$ cat config.mk
export PLATFORM = asap7
export DESIGN_NAME = uart_tx_engine_flat
export DESIGN_NICKNAME = d
export VERILOG_FILES = /design/src/rtl/uart_tx_engine_if.sv /design/src/rtl/uart_tx_engine.sv /design/src/flat_wrapper.sv
export SDC_FILE = /design/constraint.sdc
export NUM_CORES = 1
export LEC_CHECK = 0
export BUFFER_PORTS_ARGS = -buffer_cell BUFx2_ASAP7_75t_R
export CAP_MARGIN = 20
export CORE_MARGIN = 0.5
export CORE_UTILIZATION = 62
export CORNER = BC
export CTS_BUF_LIST = BUFx16f_ASAP7_75t_R
export CTS_CLUSTER_SIZE = 28
export DETAILED_ROUTE_END_ITERATION = 10
export PLACE_DENSITY = 0.79
export SYNTH_ARGS = -nofsm -noshare
export SYNTH_HDL_FRONTEND = slang
export SYNTH_SLANG_ARGS = --single-unit
$ cat constraint.sdc
# times in ps, capacitances in fF
create_clock -name pclk -period 370 [get_ports pclk]
set_clock_uncertainty 10 [all_clocks]
set_input_delay 0 -clock pclk [delete_from_list [all_inputs] [get_ports pclk]]
set_output_delay 0 -clock pclk [all_outputs]
set_load 1 [all_outputs]
$ cat src/rtl/uart_tx_engine_if.sv
// Write-side push port of uart_tx_engine: valid/ready handshake carrying one data word.
interface uart_tx_engine_if #(
  parameter int unsigned DATA_W = 8
) ();
  logic              wr_valid;
  logic [DATA_W-1:0] wr_data;
  logic              wr_ready;

  modport master (output wr_valid, output wr_data, input wr_ready);
  modport slave  (input wr_valid, input wr_data, output wr_ready);
endinterface

$ cat src/rtl/uart_tx_engine.sv
// UART transmitter with TX FIFO, programmable divisor, width, parity and stop bits.
// Optional CTS flow control compiled in with `define UART_TX_CTS_FLOW_EN.
module uart_tx_engine #(
  parameter int unsigned DATA_W = 8,
  parameter int unsigned DEPTH  = 16,
  parameter int unsigned DIV_W  = 16
) (
  input  logic                     pclk,
  input  logic                     prst,
  input  logic                     en,
  input  logic [DIV_W-1:0]         div,
  input  logic [1:0]               par_mode,
  input  logic                     stop2,
  uart_tx_engine_if.slave          wr,
  input  logic                     uart_cts,
  output logic                     uart_tx,
  output logic                     tx_busy,
  output logic [$clog2(DEPTH):0]   tx_level,
  output logic                     tx_done
);

  localparam int unsigned AW = $clog2(DEPTH);
  localparam int unsigned LW = AW + 1;
  localparam int unsigned BW = $clog2(DATA_W);
  localparam logic [LW-1:0] LvlFull = LW'(DEPTH);
  localparam logic [BW-1:0] BitLast = BW'(DATA_W - 1);

  localparam logic [2:0] StIdle   = 3'd0;
  localparam logic [2:0] StStart  = 3'd1;
  localparam logic [2:0] StData   = 3'd2;
  localparam logic [2:0] StParity = 3'd3;
  localparam logic [2:0] StStop   = 3'd4;

  logic [DATA_W-1:0] mem_q [DEPTH];
  logic [AW-1:0]     wr_ptr_q, rd_ptr_q;
  logic [LW-1:0]     level_q;

  logic [2:0]        state_q, state_d;
  logic [DIV_W-1:0]  cnt_q, cnt_d;
  logic [DIV_W-1:0]  div_q, div_d;
  logic [BW-1:0]     bit_q, bit_d;
  logic [DATA_W-1:0] shift_q, shift_d;
  logic              stop_q, stop_d;
  logic              stop2_q, stop2_d;
  logic              par_on_q, par_on_d;
  logic              par_bit_q, par_bit_d;
  logic              tx_q, tx_d;
  logic              done_q, done_d;

  logic push, pop, start_ok, bit_end, cts_ok;
  logic [DATA_W-1:0] head;

`ifdef UART_TX_CTS_FLOW_EN
  assign cts_ok = uart_cts;
`else
  logic unused_cts;
  assign unused_cts = uart_cts;
  assign cts_ok     = 1'b1;
`endif

  assign wr.wr_ready = (level_q != LvlFull);
  assign push        = wr.wr_valid & wr.wr_ready;
  assign head        = mem_q[rd_ptr_q];
  assign start_ok    = en & (level_q != '0) & cts_ok;
  assign bit_end     = (cnt_q == div_q);

  always_comb begin
    state_d   = state_q;
    cnt_d     = cnt_q + 1'b1;
    div_d     = div_q;
    bit_d     = bit_q;
    shift_d   = shift_q;
    stop_d    = stop_q;
    stop2_d   = stop2_q;
    par_on_d  = par_on_q;
    par_bit_d = par_bit_q;
    done_d    = 1'b0;
    pop       = 1'b0;
    case (state_q)
      StIdle: begin
        cnt_d = '0;
        pop   = start_ok;
      end
      StStart: begin
        if (bit_end) begin
          cnt_d   = '0;
          bit_d   = '0;
          state_d = StData;
        end
      end
      StData: begin
        if (bit_end) begin
          cnt_d = '0;
          if (bit_q == BitLast) begin
            stop_d  = 1'b0;
            state_d = par_on_q ? StParity : StStop;
          end else begin
            bit_d   = bit_q + 1'b1;
            shift_d = shift_q >> 1;
          end
        end
      end
      StParity: begin
        if (bit_end) begin
          cnt_d   = '0;
          stop_d  = 1'b0;
          state_d = StStop;
        end
      end
      StStop: begin
        if (bit_end) begin
          cnt_d = '0;
          if (stop2_q && !stop_q) begin
            stop_d = 1'b1;
          end else begin
            done_d  = 1'b1;
            pop     = start_ok;
            state_d = StIdle;
          end
        end
      end
      default: state_d = StIdle;
    endcase

    // Frame start: pop the head and freeze the frame's configuration.
    if (pop) begin
      state_d   = StStart;
      cnt_d     = '0;
      shift_d   = head;
      div_d     = div;
      stop2_d   = stop2;
      par_on_d  = (par_mode == 2'b01) || (par_mode == 2'b10);
      par_bit_d = (^head) ^ (par_mode == 2'b10);
    end

    case (state_d)
      StStart:  tx_d = 1'b0;
      StData:   tx_d = shift_d[0];
      StParity: tx_d = par_bit_d;
      default:  tx_d = 1'b1;
    endcase
  end

  always_ff @(posedge pclk) begin
    if (push) mem_q[wr_ptr_q] <= wr.wr_data;
  end

  always_ff @(posedge pclk) begin
    if (prst) begin
      wr_ptr_q  <= '0;
      rd_ptr_q  <= '0;
      level_q   <= '0;
      state_q   <= StIdle;
      cnt_q     <= '0;
      div_q     <= '0;
      bit_q     <= '0;
      shift_q   <= '0;
      stop_q    <= 1'b0;
      stop2_q   <= 1'b0;
      par_on_q  <= 1'b0;
      par_bit_q <= 1'b0;
      tx_q      <= 1'b1;
      done_q    <= 1'b0;
    end else begin
      if (push) wr_ptr_q <= wr_ptr_q + 1'b1;
      if (pop)  rd_ptr_q <= rd_ptr_q + 1'b1;
      if (push && !pop)      level_q <= level_q + 1'b1;
      else if (pop && !push) level_q <= level_q - 1'b1;
      state_q   <= state_d;
      cnt_q     <= cnt_d;
      div_q     <= div_d;
      bit_q     <= bit_d;
      shift_q   <= shift_d;
      stop_q    <= stop_d;
      stop2_q   <= stop2_d;
      par_on_q  <= par_on_d;
      par_bit_q <= par_bit_d;
      tx_q      <= tx_d;
      done_q    <= done_d;
    end
  end

  assign uart_tx  = tx_q;
  assign tx_busy  = (state_q != StIdle);
  assign tx_level = level_q;
  assign tx_done  = done_q;

endmodule

$ cat src/flat_wrapper.sv
// flat-port wrapper written by rule: the top's interface ports become plain ports
module uart_tx_engine_flat 
#(
  parameter int unsigned DATA_W = 8,
  parameter int unsigned DEPTH  = 16,
  parameter int unsigned DIV_W  = 16
)
  (pclk, prst, en, div, par_mode, stop2, uart_cts, uart_tx, tx_busy, tx_level, tx_done, wr_wr_valid, wr_wr_data, wr_wr_ready);
  uart_tx_engine_if #(.DATA_W(DATA_W)) wr_i ();
  input  logic pclk;
  input  logic prst;
  input  logic en;
  input  logic [DIV_W-1:0] div;
  input  logic [1:0] par_mode;
  input  logic stop2;
  input  logic uart_cts;
  output logic uart_tx;
  output logic tx_busy;
  output logic [$clog2(DEPTH):0] tx_level;
  output logic tx_done;
  input wire logic [$bits(wr_i.wr_valid)-1:0] wr_wr_valid;
  input wire logic [$bits(wr_i.wr_data)-1:0] wr_wr_data;
  output wire logic [$bits(wr_i.wr_ready)-1:0] wr_wr_ready;
  assign wr_i.wr_valid = wr_wr_valid;
  assign wr_i.wr_data = wr_wr_data;
  assign wr_wr_ready = wr_i.wr_ready;
  uart_tx_engine #(.DATA_W(DATA_W), .DEPTH(DEPTH), .DIV_W(DIV_W)) u_core (.pclk(pclk), .prst(prst), .en(en), .div(div), .par_mode(par_mode), .stop2(stop2), .wr(wr_i), .uart_cts(uart_cts), .uart_tx(uart_tx), .tx_busy(tx_busy), .tx_level(tx_level), .tx_done(tx_done));
endmodule
==> summary.md, run 1 <==
| Metric | Value |
|---|---|
| Die ar. | `around 250 um^2` |
| WP data arrival | `roughly 360 ps` |
| Vias in the first global route | `a little over 8,000` |
| P_leak | `roughly 99 nW` |
| FMAX | `approximately 3000 MHz` |
| Crit Path Max Fanout | `6` |
| Largest net degree at the start of global routing | `51` |
| Hold Fails Final Rpt | `0` |
| CP cell instances | `XNOR2x2 -> AND4x1 -> AND5x1 -> OA211x2 -> OAI21x1 -> AND2x2 -> MAJx2 -> FAx1 -> AND3x1 -> AO21x1 -> XNOR2x2 -> AND2x2` |
| 1st-iter DRT viols | `164` |
| Worst hold path class | `in -> reg` |
| Final instance area | `about 150 um^2` |
| Share of layout cells above drive strength 1 | `0.335` |
| Final setup vio count | `0` |
| Synth cell count leaders | `DFFHQNx1 (197), AO21x1 (142), NOR2x1 (142), NAND2x1 (106), INVx1 (93)` |
| # IOs | `41` |
| Setup crit end kind | `register` |
| CTS root buffer | `BUFx16f` |
| Clock Path Buffers | `2` |
| # clock sinks | `197` |
| Clock Latency Late Sink | `50 ps` |
| Crit-path leading delay family | `simple AND/OR/NAND/NOR gates` |
| Minimum clock period | `about 330 ps` |
| Antenna diodes | `0` |
| Synth warn | `1` |
| Req. time, crit path | `around 400 ps` |
| Peak VDD IR | `~7500 uV` |
| DP Area | `135 um^2` |
| DRT Wirelength | `approximately 2400 um` |
| Post-synth ARST share | `0` |
| Relative slew slack | `0.617` |
| H-tree Lvls | `4` |
| Final net count | `~1,200` |
| Initial Util | `0.626` |
| Routability cong. | `roughly 0.53` |
| Rows | `54` |
| Pwr Total | `~0.0033 W` |
| CP Class | `reg -> reg` |
| Gr usage total | `0.119` |
| Post-synthesis cell count | `between 1,000 and 1,500` |
| Filler instances | `1,067` |
| Port Buffers | `39` |
| Cell taking the most area after synthesis | `DFFHQNx1` |
| HPWL after DPL | `around 1400 um` |
| Die Span Y | `between 15 and 20 um` |
| Final slew viol count | `0` |
| Yosys reg bits | `197` |
| Setup TNS | `0 ps` |
| # Max-Cap Violations | `0` |
| Share of the synthesized area in the top cell type | `0.430` |
| Post-route ant nets | `0` |
| Worst path bufs/invs | `0` |
| Syn_area_per_cell | `~0.13 um^2` |
| Mapped cell area | `roughly 130 um^2` |
| Setup crit start kind | `register` |
| CTS Buf Count | `17` |
| CP max stage delay | `between 50 and 60 ps` |
| Routed len/inst | `approximately 1.9 um` |
| Status | `completed` |
| Part of the Yosys area used for sequential elements | `0.430` |
| DRC | `0` |
| Library cells used by synthesis | `34` |
| Slew at the pin with the worst max-slew slack | `between 100 and 150 ps` |
| Synth area leaders | `DFFHQNx1 (43%), AO21x1 (9.3%), NOR2x1 (9.3%)` |
| Die extent in x | `15.7 um` |
| First-pass GRT wire length | `3820 um` |
| DR pass1 iterations | `4` |
| Fin crit share | `0.900` |
| Area delta synth->final | `12.9%` |
| Via count | `roughly 9,000` |
| Core area | `213 um^2` |
| Pwr per Cell Area | `~22,000 nW/um^2` |
| RSZ-0062 raised after global routing | `false` |
| Syn_nets | `1,078` |
| Via density | `between 7 and 8` |
| Crit-path slowest cell | `DFFHQNx1` |
| Congestion Overflow GR | `0` |
| Predominant post-synthesis flop cell | `DFFHQNx1` |
| TritonCTS clock tree | `built` |
| Most numerous cell in the Yosys netlist | `DFFHQNx1` |
| Clock transition at the registers of the reported paths | `roughly 11 ps` |
-- placed cells by master (no fill, tap or decap), types with 7 or more instances in the layout --
master / synthesis / routed
OA21x2: 13 / 13
XNOR2x2: 28 / 28
AND3x1: 38 / 38
INVx2: 1 / 7
BUFx2: 67 / 148
AND2x2: 36 / 36
OAI21x1: 7 / 7
AO21x1: 142 / 142
NOR2x1: 142 / 142
OA33x2: 8 / 8
NAND2x1: 106 / 106
BUFx16f: 0 / 20
DFFHQNx1: 197 / 195
INVx1: 93 / 95
OA211x2: 90 / 90
OR3x1: 25 / 25
AND4x1: 9 / 9
-- state kept, by name, summed over array words and instances (netlist names), named ones only --
register and flops:
u_core.wr_ptr_q 4, u_core.stop2_q 1, u_core.shift_q 8, u_core.mem_q 128, u_core.state_q 3, u_core.tx_level 5, u_core.tx_done 1, u_core.bit_q 3
u_core.stop_q 1, u_core.uart_tx 1, u_core.div_q 16, u_core.rd_ptr_q 4, u_core.par_on_q 1, u_core.par_bit_q 1, u_core.cnt_q 16
-- final timing paths --
path | startpoint | end | slack, ps | cells past startpoint
setup / recovery | u_core.cnt_q[0]$_SDFF_PP0_ | u_core.tx_level[3]$_SDFFE_PP0P_ | 37 | 12
hold / removal | par_mode[0] | u_core.par_on_q$_SDFFE_PP0P_ | 4 | 5
setup reg to reg | u_core.cnt_q[0]$_SDFF_PP0_ | u_core.tx_level[3]$_SDFFE_PP0P_ | 37 | 12
hold reg to reg | u_core.bit_q[2]$_SDFFE_PP0P_ | u_core.bit_q[2]$_SDFFE_PP0P_ | 25 | 1
-- kinds of logic (layout without fill, tap and decap cells) --
kind of cell	after synthesis	after routing	synth area share
compound gates	267	267	0.203
simple gates	379	379	0.252
flops	197	197	0.430
fa+ha+maj	3	3	0.00349
xor+xnor	35	35	0.0421
buf+inv	164	282	0.0696
-- power breakdown --
group / internal [W] / switching, W / leakage (nW) / total (W)
clock network: 0.000507 / 0.000342 / 7.12 / 0.000849
logic: 0.000705 / 0.000499 / 63.8 / 0.00120
registers: 0.00110 / 0.000144 / 28.4 / 0.00124
total: 0.00231 / 0.000985 / 99.4 / 0.00330
-- per-layer routing --
metal  routed length [um]  share of wire  global-route usage  up-vias
M4                    159          0.067              0.0230       39
M5                     26          0.011              0.0221        3
M3                   1240           0.53               0.259      392
M2                    932           0.39               0.273     4918
M1                      -              -                   -     3679
M6                      0              0                   0        0
M7                      0              0                   0        -
-- worst reg2reg max path, stage delays in order, from the launching register on --
cell and delay, ps:
DFFHQNx1 51, XNOR2x2 26, AND4x1 20, AND5x1 32, OA211x2 28, OAI21x1 12
AND2x2 27, MAJx2 25, FAx1 22, AND3x1 23, AO21x1 13, XNOR2x2 21
AND2x2 14
-- metrics by stage --
stage	hold WS (ps)	utilization	cells	setup slack [ps]
6_report	3.54	0.707	1271	37.0
5_1_grt	4.36	0.707	1271	31.4
4_1_cts	1.82	0.707	1271	39.6
3_5_place_dp	10.1	0.635	1130	35.5
3_3_place_gp	9.76	0.635	1130	39.2
2_1_floorplan	-6.42	-	1045	46.7
-- layout make-up --
cell class	instances	area, um^2	share of cell area
inverter	94	4.13	0.0273
timing repair buffer	156	11.7	0.0777
sequential	197	57.5	0.381
tap	108	3.15	0.0209
clock buffer	20	6.42	0.0425
clock inverter	12	1.09	0.00725
multi-input combinational	684	66.9	0.443
-- what timing repair did --
item                                   in CTS  in global routing
hold buffers                              109                  0
resized for setup                           0                  0
setup buffers                               0                  0
endpoints found under the hold margin     157                  0
Note: power is estimated with default switching activity, not from simulation.
==> run 2, diff against run 1 <==
--- a/config.mk
+++ b/config.mk
@@ -8,12 +8,12 @@
 export BUFFER_PORTS_ARGS = -buffer_cell BUFx2_ASAP7_75t_R
 export CAP_MARGIN = 20
 export CORE_MARGIN = 0.5
-export CORE_UTILIZATION = 62
+export CORE_UTILIZATION = 66
 export CORNER = BC
 export CTS_BUF_LIST = BUFx16f_ASAP7_75t_R
 export CTS_CLUSTER_SIZE = 28
 export DETAILED_ROUTE_END_ITERATION = 10
-export PLACE_DENSITY = 0.79
+export PLACE_DENSITY = 0.83
 export SYNTH_ARGS = -nofsm -noshare
 export SYNTH_HDL_FRONTEND = slang
 export SYNTH_SLANG_ARGS = --single-unit
==> constraint.sdc (replaced) <==
# times in ps, capacitances in fF
create_clock -name pclk -period 400 [get_ports pclk]
set_clock_uncertainty 10 [all_clocks]
set_input_delay 0 -clock pclk [delete_from_list [all_inputs] [get_ports pclk]]
set_output_delay 0 -clock pclk [all_outputs]
set_load 1 [all_outputs]
==> summary.md, run 2 (synthesis gave the netlist of run 1 again) <==
| Metric | Value |
|---|---|
| Status | `completed` |
| Setup ws final | `64.6 ps (+27.6 ps)` |
| Fin crit share | `0.838 (-0.0616)` |
| Port Buffers | `39 (unchanged)` |
| Crit path launch | `u_core.cnt_q[10]$_SDFF_PP0_` |
| Final slew viol count | `0 (unchanged)` |
| Resized Gates After CTS | `0 (unchanged)` |
| Number of flip-flops in the largest register | `128 (unchanged)` |
| Rows | `52 (-3.7%)` |
| Clock Latency Late Sink | `49 ps (about the same)` |
| 1st-iter DRT viols | `247 (+51%)` |
| Worst r2r src | `u_core.cnt_q[10]$_SDFF_PP0_` |
| Dpl cells | `1,125 (-0.44%)` |
| Most common cell after layout, fill and taps aside | `DFFHQNx1` |
| Setup crit end kind | `register` |
| Gr usage total | `0.129 (+0.0100)` |
| Routability cong. | `0.540 (+1.7%)` |
| CTS root buffer | `BUFx16f` |
| Non-Filler Instances | `1,266 (-0.39%)` |
| Final net count | `1,182 (-0.085%)` |
| Core area | `199 um^2 (-6.9%)` |
| Crit Path Max Fanout | `50 (+44)` |
| Setup TNS | `0 ps (unchanged)` |
| Die Span Y | `15.2 um (-2.9%)` |
| Most frequent cells in the layout | `DFFHQNx1 (195), BUFx2 (148), NOR2x1 (142), AO21x1 (142), NAND2x1 (106)` |
| Vias in the first global route | `8,233 (-1.0%)` |
| Congestion Overflow GR | `0 (unchanged)` |
| Setup crit start kind | `register` |
| DRT Wirelength | `2390 um (+1.0%)` |
| Relative slew slack | `0.550 (-0.0673)` |
| Antenna diodes | `0 (unchanged)` |
| Placement Setup Slack | `64.2 ps (+28.7 ps)` |
| Clock transition at the registers of the reported paths | `11 ps (about the same)` |
| Minimum clock period | `335 ps (+2.36 ps)` |
| DRC | `0 (unchanged)` |
| Initial Util | `0.673 (+0.0464)` |
| CTS Buf Count | `17 (unchanged)` |
| Final setup vio count | `0 (unchanged)` |
| Req. time, crit path | `426 ps (+27 ps)` |
| HPWL after DPL | `1450 um (-0.11%)` |
| TritonCTS clock tree | `built` |
| P_leak | `99.8 nW (+0.44%)` |
| Register-to-register setup slack | `65 ps (+28 ps)` |
| R2r worst-path depth | `10 (-2)` |
| Pwr per Cell Area | `20,200 nW/um^2 (-7.5%)` |
| Largest regs | `u_core.mem_q: 128 flops, u_core.cnt_q: 16 flops, u_core.div_q: 16 flops` |
| DR pass1 iterations | `4 (unchanged)` |
| WP data arrival | `361 ps (about the same)` |
| Slew at the pin with the worst max-slew slack | `144 ps (+21.5 ps)` |
| Largest net degree at the start of global routing | `72 (+41%)` |
| Via density | `7.09 (-0.16%)` |
| CP Class | `reg -> reg` |
| Via count | `8,981 (-0.55%)` |
| RSZ-0062 raised after global routing | `false` |
| Die extent in x | `15.2 um (-2.9%)` |
| Hold Path Sink | `u_core.par_on_q$_SDFFE_PP0P_` |
| Post-route ant nets | `0 (unchanged)` |
| Largest Register | `u_core.mem_q` |
| H-tree Lvls | `4 (unchanged)` |
| Routed len/inst | `1.88 um (+1.4%)` |
| Post-CTS setup buffers | `0 (unchanged)` |
| # IOs | `41 (unchanged)` |
| Area delta synth->final | `12.9% (about the same)` |
| Worst hold path class | `in -> reg` |
| # clock sinks | `197 (unchanged)` |
| Hold Fails Final Rpt | `0 (unchanged)` |
| Peak VDD IR | `9370 uV (+25%)` |
| Worst hold path depth | `6 (+1)` |
| Die ar. | `232 um^2 (-5.7%)` |
| First-pass GRT wire length | `3850 um (+0.71%)` |
| # Max-Cap Violations | `0 (unchanged)` |
| FMAX | `2980 MHz (-0.70%)` |
| Hold_sp | `par_mode[0]` |
| Clock Path Buffers | `2 (unchanged)` |
| Share of layout cells above drive strength 1 | `0.334 (-0.00143)` |
## run 2: cell types whose count changed in the layout (fill, tap and decap cells not counted)
| cell | previous run | this run |
|---|---|---|
| INVx6 | 2 | 1 |
| BUFx3 | 4 | 5 |
| INVx5 | 1 | 2 |
| BUFx24 | 0 | 1 |
| INVx3 | 0 | 1 |
| INVx2 | 7 | 5 |
| BUFx6f | 4 | 1 |
| INVx1 | 95 | 96 |
## run 2: area by class of cell
class	count	area, um^2
Clock buffer	20	6.42
Clock inverter	12	1.08
Fill cell	927	47.8
Inverter	94	4.13
Multi-Input combinational cell	684	66.9
Sequential cell	197	57.5
Tap cell	104	3.03
Timing Repair Buffer	155	11.8
## run 2: worst max path at each step
stage and to:
2_1_floorplan u_core.tx_level[3]$_SDFFE_PP0P_, 3_3_place_gp register, 3_5_place_dp register, 4_1_cts register, 5_1_grt register, 6_report register
## run 2: timing repair
item                                    4_1_cts  5_1_grt
endpoints found under the setup margin        0        0
hold buffers                                109        0
hold endpoints to repair                    157        0
## run 2: through the flow
step                instance area (um^2)  hold slack [ps]  utilization  total power [W]
global route                         151             6.01        0.759          0.00312
floorplan                            134            -6.42            -          0.00213
detailed placement                   135             10.6        0.682          0.00222
finish                               151             6.92        0.759          0.00305
CTS                                  151             3.52        0.759          0.00304
global placement                     135             10.3        0.682          0.00221
## run 2: layer usage
layer,global-route usage,wire length [um],up-vias
M1,-,-,3677
M2,0.293,887,4844
M3,0.285,1270,414
M4,0.0255,194,46
M5,0.0216,37,0
M6,0,0,0
M7,0,0,-
## run 2: worst max-delay path: stages (launching register included)
cell and delay (ps):
DFFHQNx1 48, XNOR2x2 26, AND4x1 21, AND5x1 31, OA211x2 28, OAI21x1 10, BUFx3 33, OR3x1 37
OR2x2 21, XOR2x2 24, AND2x2 15
## run 2: power breakdown
group	internal, W	total, W	switching (W)
clock network	0.000469	0.000783	0.000314
registers	0.00102	0.00115	0.000130
logic	0.000655	0.00112	0.000463
==> run 3, diff against run 2 <==
--- a/config.mk
+++ b/config.mk
@@ -8,12 +8,12 @@
 export BUFFER_PORTS_ARGS = -buffer_cell BUFx2_ASAP7_75t_R
 export CAP_MARGIN = 20
 export CORE_MARGIN = 0.5
-export CORE_UTILIZATION = 66
+export CORE_UTILIZATION = 56
 export CORNER = BC
 export CTS_BUF_LIST = BUFx16f_ASAP7_75t_R
 export CTS_CLUSTER_SIZE = 28
 export DETAILED_ROUTE_END_ITERATION = 10
-export PLACE_DENSITY = 0.83
+export PLACE_DENSITY = 0.75
 export SYNTH_ARGS = -nofsm -noshare
 export SYNTH_HDL_FRONTEND = slang
 export SYNTH_SLANG_ARGS = --single-unit
==> constraint.sdc (replaced) <==
# times in ps, capacitances in fF
create_clock -name pclk -period 270 [get_ports pclk]
set_clock_uncertainty 10 [all_clocks]
set_input_delay 0 -clock pclk [delete_from_list [all_inputs] [get_ports pclk]]
set_output_delay 0 -clock pclk [all_outputs]
set_load 1 [all_outputs]
==> summary.md, run 3 (synthesis gave the netlist of run 1 again) <==
| Metric | Value |
|---|---|
| Combinational power share | `0.419 (+0.052)` |
| Clock Latency Late Sink | `50 ps (about the same)` |
| Sw Share | `0.301 (+0.00346)` |
| CP Class | `reg -> reg` |
| Share of layout cells above drive strength 1 | `0.396 (+0.0624)` |
| Fin crit share | `1.11 (+0.276)` |
| Initial Util | `0.564 (-0.109)` |
| Most frequent cells in the layout | `DFFHQNx1 (194), BUFx2 (147), NOR2x1 (142), AO21x1 (142), NAND2x1 (96)` |
| Final slew viol count | `0 (unchanged)` |
| TritonCTS clock tree | `built` |
| Routability cong. | `0.554 (+2.6%)` |
| Pint | `0.00344 W (+61%)` |
| Routed len/inst | `1.92 um (+2.1%)` |
| Via density | `7.03 (-0.93%)` |
| Gr usage total | `0.118 (-0.0116)` |
| # clock sinks | `197 (unchanged)` |
| Setup crit start kind | `register` |
| FMAX | `3320 MHz (+11%)` |
| CTS Buf Count | `17 (unchanged)` |
| Reg area | `57.5 um^2 (about the same)` |
| Hold slack | `-0.0809 ps (-7.00 ps)` |
| Filler instances | `1,115 (+20%)` |
| Largest regs | `u_core.mem_q: 128 flops, u_core.cnt_q: 16 flops, u_core.div_q: 16 flops` |
| Psw | `0.00148 W (+64%)` |
| H-tree Lvls | `4 (unchanged)` |
| WP data arrival | `328 ps (-34 ps)` |
| CTS root buffer | `BUFx16f` |
| Area delta synth->final | `22.1%` |
| Vias in the first global route | `8,836 (+7.3%)` |
| Pwr per Cell Area | `30,200 nW/um^2 (+50%)` |
| Peak VDD IR | `13,400 uV (+43%)` |
| Congestion Overflow GR | `0 (unchanged)` |
| Largest net degree at the start of global routing | `31 (-57%)` |
| Post-route ant nets | `0 (unchanged)` |
| Die Span Y | `16.4 um (+8.0%)` |
| Final net count | `1,279 (+8.2%)` |
| Setup crit end kind | `register` |
| DR pass1 iterations | `4 (unchanged)` |
| Req. time, crit path | `297 ps (-129 ps)` |
| Hold Fails Final Rpt | `1 (+1)` |
| RSZ-0062 raised after global routing | `true` |
| Crit Path Max Fanout | `2 (-96%)` |
| DRC | `0 (unchanged)` |
| Failing checks | `negative hold slack, negative setup slack` |
| First-pass GRT wire length | `4110 um (+6.7%)` |
| HPWL after DPL | `1600 um (+10%)` |
| Clock Path Buffers | `2 (unchanged)` |
| Sequential share of power | `0.339 (-0.037)` |
| 1st-iter DRT viols | `211 (-15%)` |
| Footprint of the multi-input gates | `68.0 um^2 (+1.7%)` |
| Worst hold path class | `in -> reg` |
| Relative slew slack | `0.758 (+0.207)` |
| Setup TNS | `-267 ps (-267 ps)` |
| Status | `finished with violations` |
| Die extent in x | `16.4 um (+8.0%)` |
| Clk pwr share | `0.242 (-0.015)` |
| DRT Wirelength | `2640 um (+11%)` |
| Core area | `237 um^2 (+19%)` |
| Clock transition at the registers of the reported paths | `13 ps (+2 ps)` |
| Rows | `57 (+9.6%)` |
| # Max-Cap Violations | `0 (unchanged)` |
| Antenna diodes | `0 (unchanged)` |
| Largest Register | `u_core.mem_q` |
| Number of flip-flops in the largest register | `128 (unchanged)` |
| Die ar. | `271 um^2 (+17%)` |
| # IOs | `41 (unchanged)` |
| Minimum clock period | `301 ps (-34.5 ps)` |
| Via count | `9,649 (+7.4%)` |
| Most common cell after layout, fill and taps aside | `DFFHQNx1` |
| Setup ws final | `-30.9 ps (-95.5 ps)` |
| Port Buffers | `39 (unchanged)` |
| Slew at the pin with the worst max-slew slack | `77.6 ps (-66.4 ps)` |
| Final setup vio count | `23 (+23)` |
| P_leak | `115 nW (+15%)` |
[run 3: changes by cell type in the layout (fill, tap and decap cells not counted), moves of 4 or more]
cell     previous run  this run
NAND2x1           106        96
BUFx6f              1        19
NAND2x2             0        10
BUFx12f             0         5
AND2x2             36        32
AND2x4              1         5
BUFx3               5        81
[run 3: final timing paths]
| kind | start | end | slack (ps) | depth (start not counted) |
|---|---|---|---|---|
| setup / recovery | u_core.cnt_q[9]$_SDFF_PP0_ | u_core.tx_level[3]$_SDFFE_PP0P_ | -31 | 12 |
| hold / removal | div[5] | u_core.div_q[5]$_SDFFE_PP0P_ | -0.08 | 5 |
| setup reg to reg | u_core.cnt_q[9]$_SDFF_PP0_ | u_core.tx_level[3]$_SDFFE_PP0P_ | -31 | 12 |
| hold reg to reg | u_core.bit_q[2]$_SDFFE_PP0P_ | u_core.bit_q[2]$_SDFFE_PP0P_ | 27 | 1 |
[run 3: routing by layer]
layer / GRT usage / share of wire / vias to the layer above / routed length (um)
M1: - / - / 3870 / -
M2: 0.276 / 0.38 / 5281 / 1010
M3: 0.256 / 0.53 / 453 / 1390
M4: 0.0218 / 0.074 / 45 / 196
M5: 0.0169 / 0.013 / 0 / 34
M6: 0 / 0 / 0 / 0
M7: 0 / 0 / - / 0
[run 3: repair_timing]
| item | CTS | global route |
|---|---|---|
| hold buffers | 109 | 8 |
| cloned | 0 | 3 |
| setup endpoints to repair | 20 | 29 |
| setup buffers | 10 | 11 |
| endpoints found under the hold margin | 156 | 8 |
| resized for setup | 18 | 25 |
| pin swaps | 13 | 31 |
[run 3: worst max-delay path: stages, from the launching register on]
cell      delay [ps]
DFFHQNx1          43
XNOR2x2           23
AND4x1            23
AND5x1            29
OA211x2           24
OAI21x1           10
AND2x4            17
MAJx2             19
FAx1              21
AND3x1            20
AO21x1            13
XNOR2x2           20
AND2x2            14
[run 3: power groups by stage]
stage                     logic [W]  registers (W)  clock network, W
after floorplan             0.00149        0.00170                 0
after global placement      0.00176        0.00170                 0
after detailed placement    0.00178        0.00170                 0
after CTS                   0.00192        0.00167           0.00119
after global routing        0.00214        0.00168           0.00122
final                       0.00206        0.00167           0.00119
[run 3: layout make-up]
class / instances / share of cell area
Clock buffer: 20 / 0.0393
Timing Repair Buffer: 252 / 0.134
Tap cell: 114 / 0.0204
Inverter: 94 / 0.0254
Sequential cell: 197 / 0.352
Multi-Input combinational cell: 684 / 0.417
Clock inverter: 12 / 0.0116
[run 3: per-stage QoR]
stage	worst slack [ps]	instances	utilization	total power [W]	cell area [um^2]
2_1_floorplan	-45.3	1045	-	0.00318	134
3_3_place_gp	-37.0	1212	0.603	0.00347	143
3_5_place_dp	-38.8	1212	0.603	0.00348	143
4_1_cts	-29.7	1363	0.679	0.00479	161
5_1_grt	-33.5	1373	0.689	0.00505	163
6_report	-30.9	1373	0.689	0.00493	163
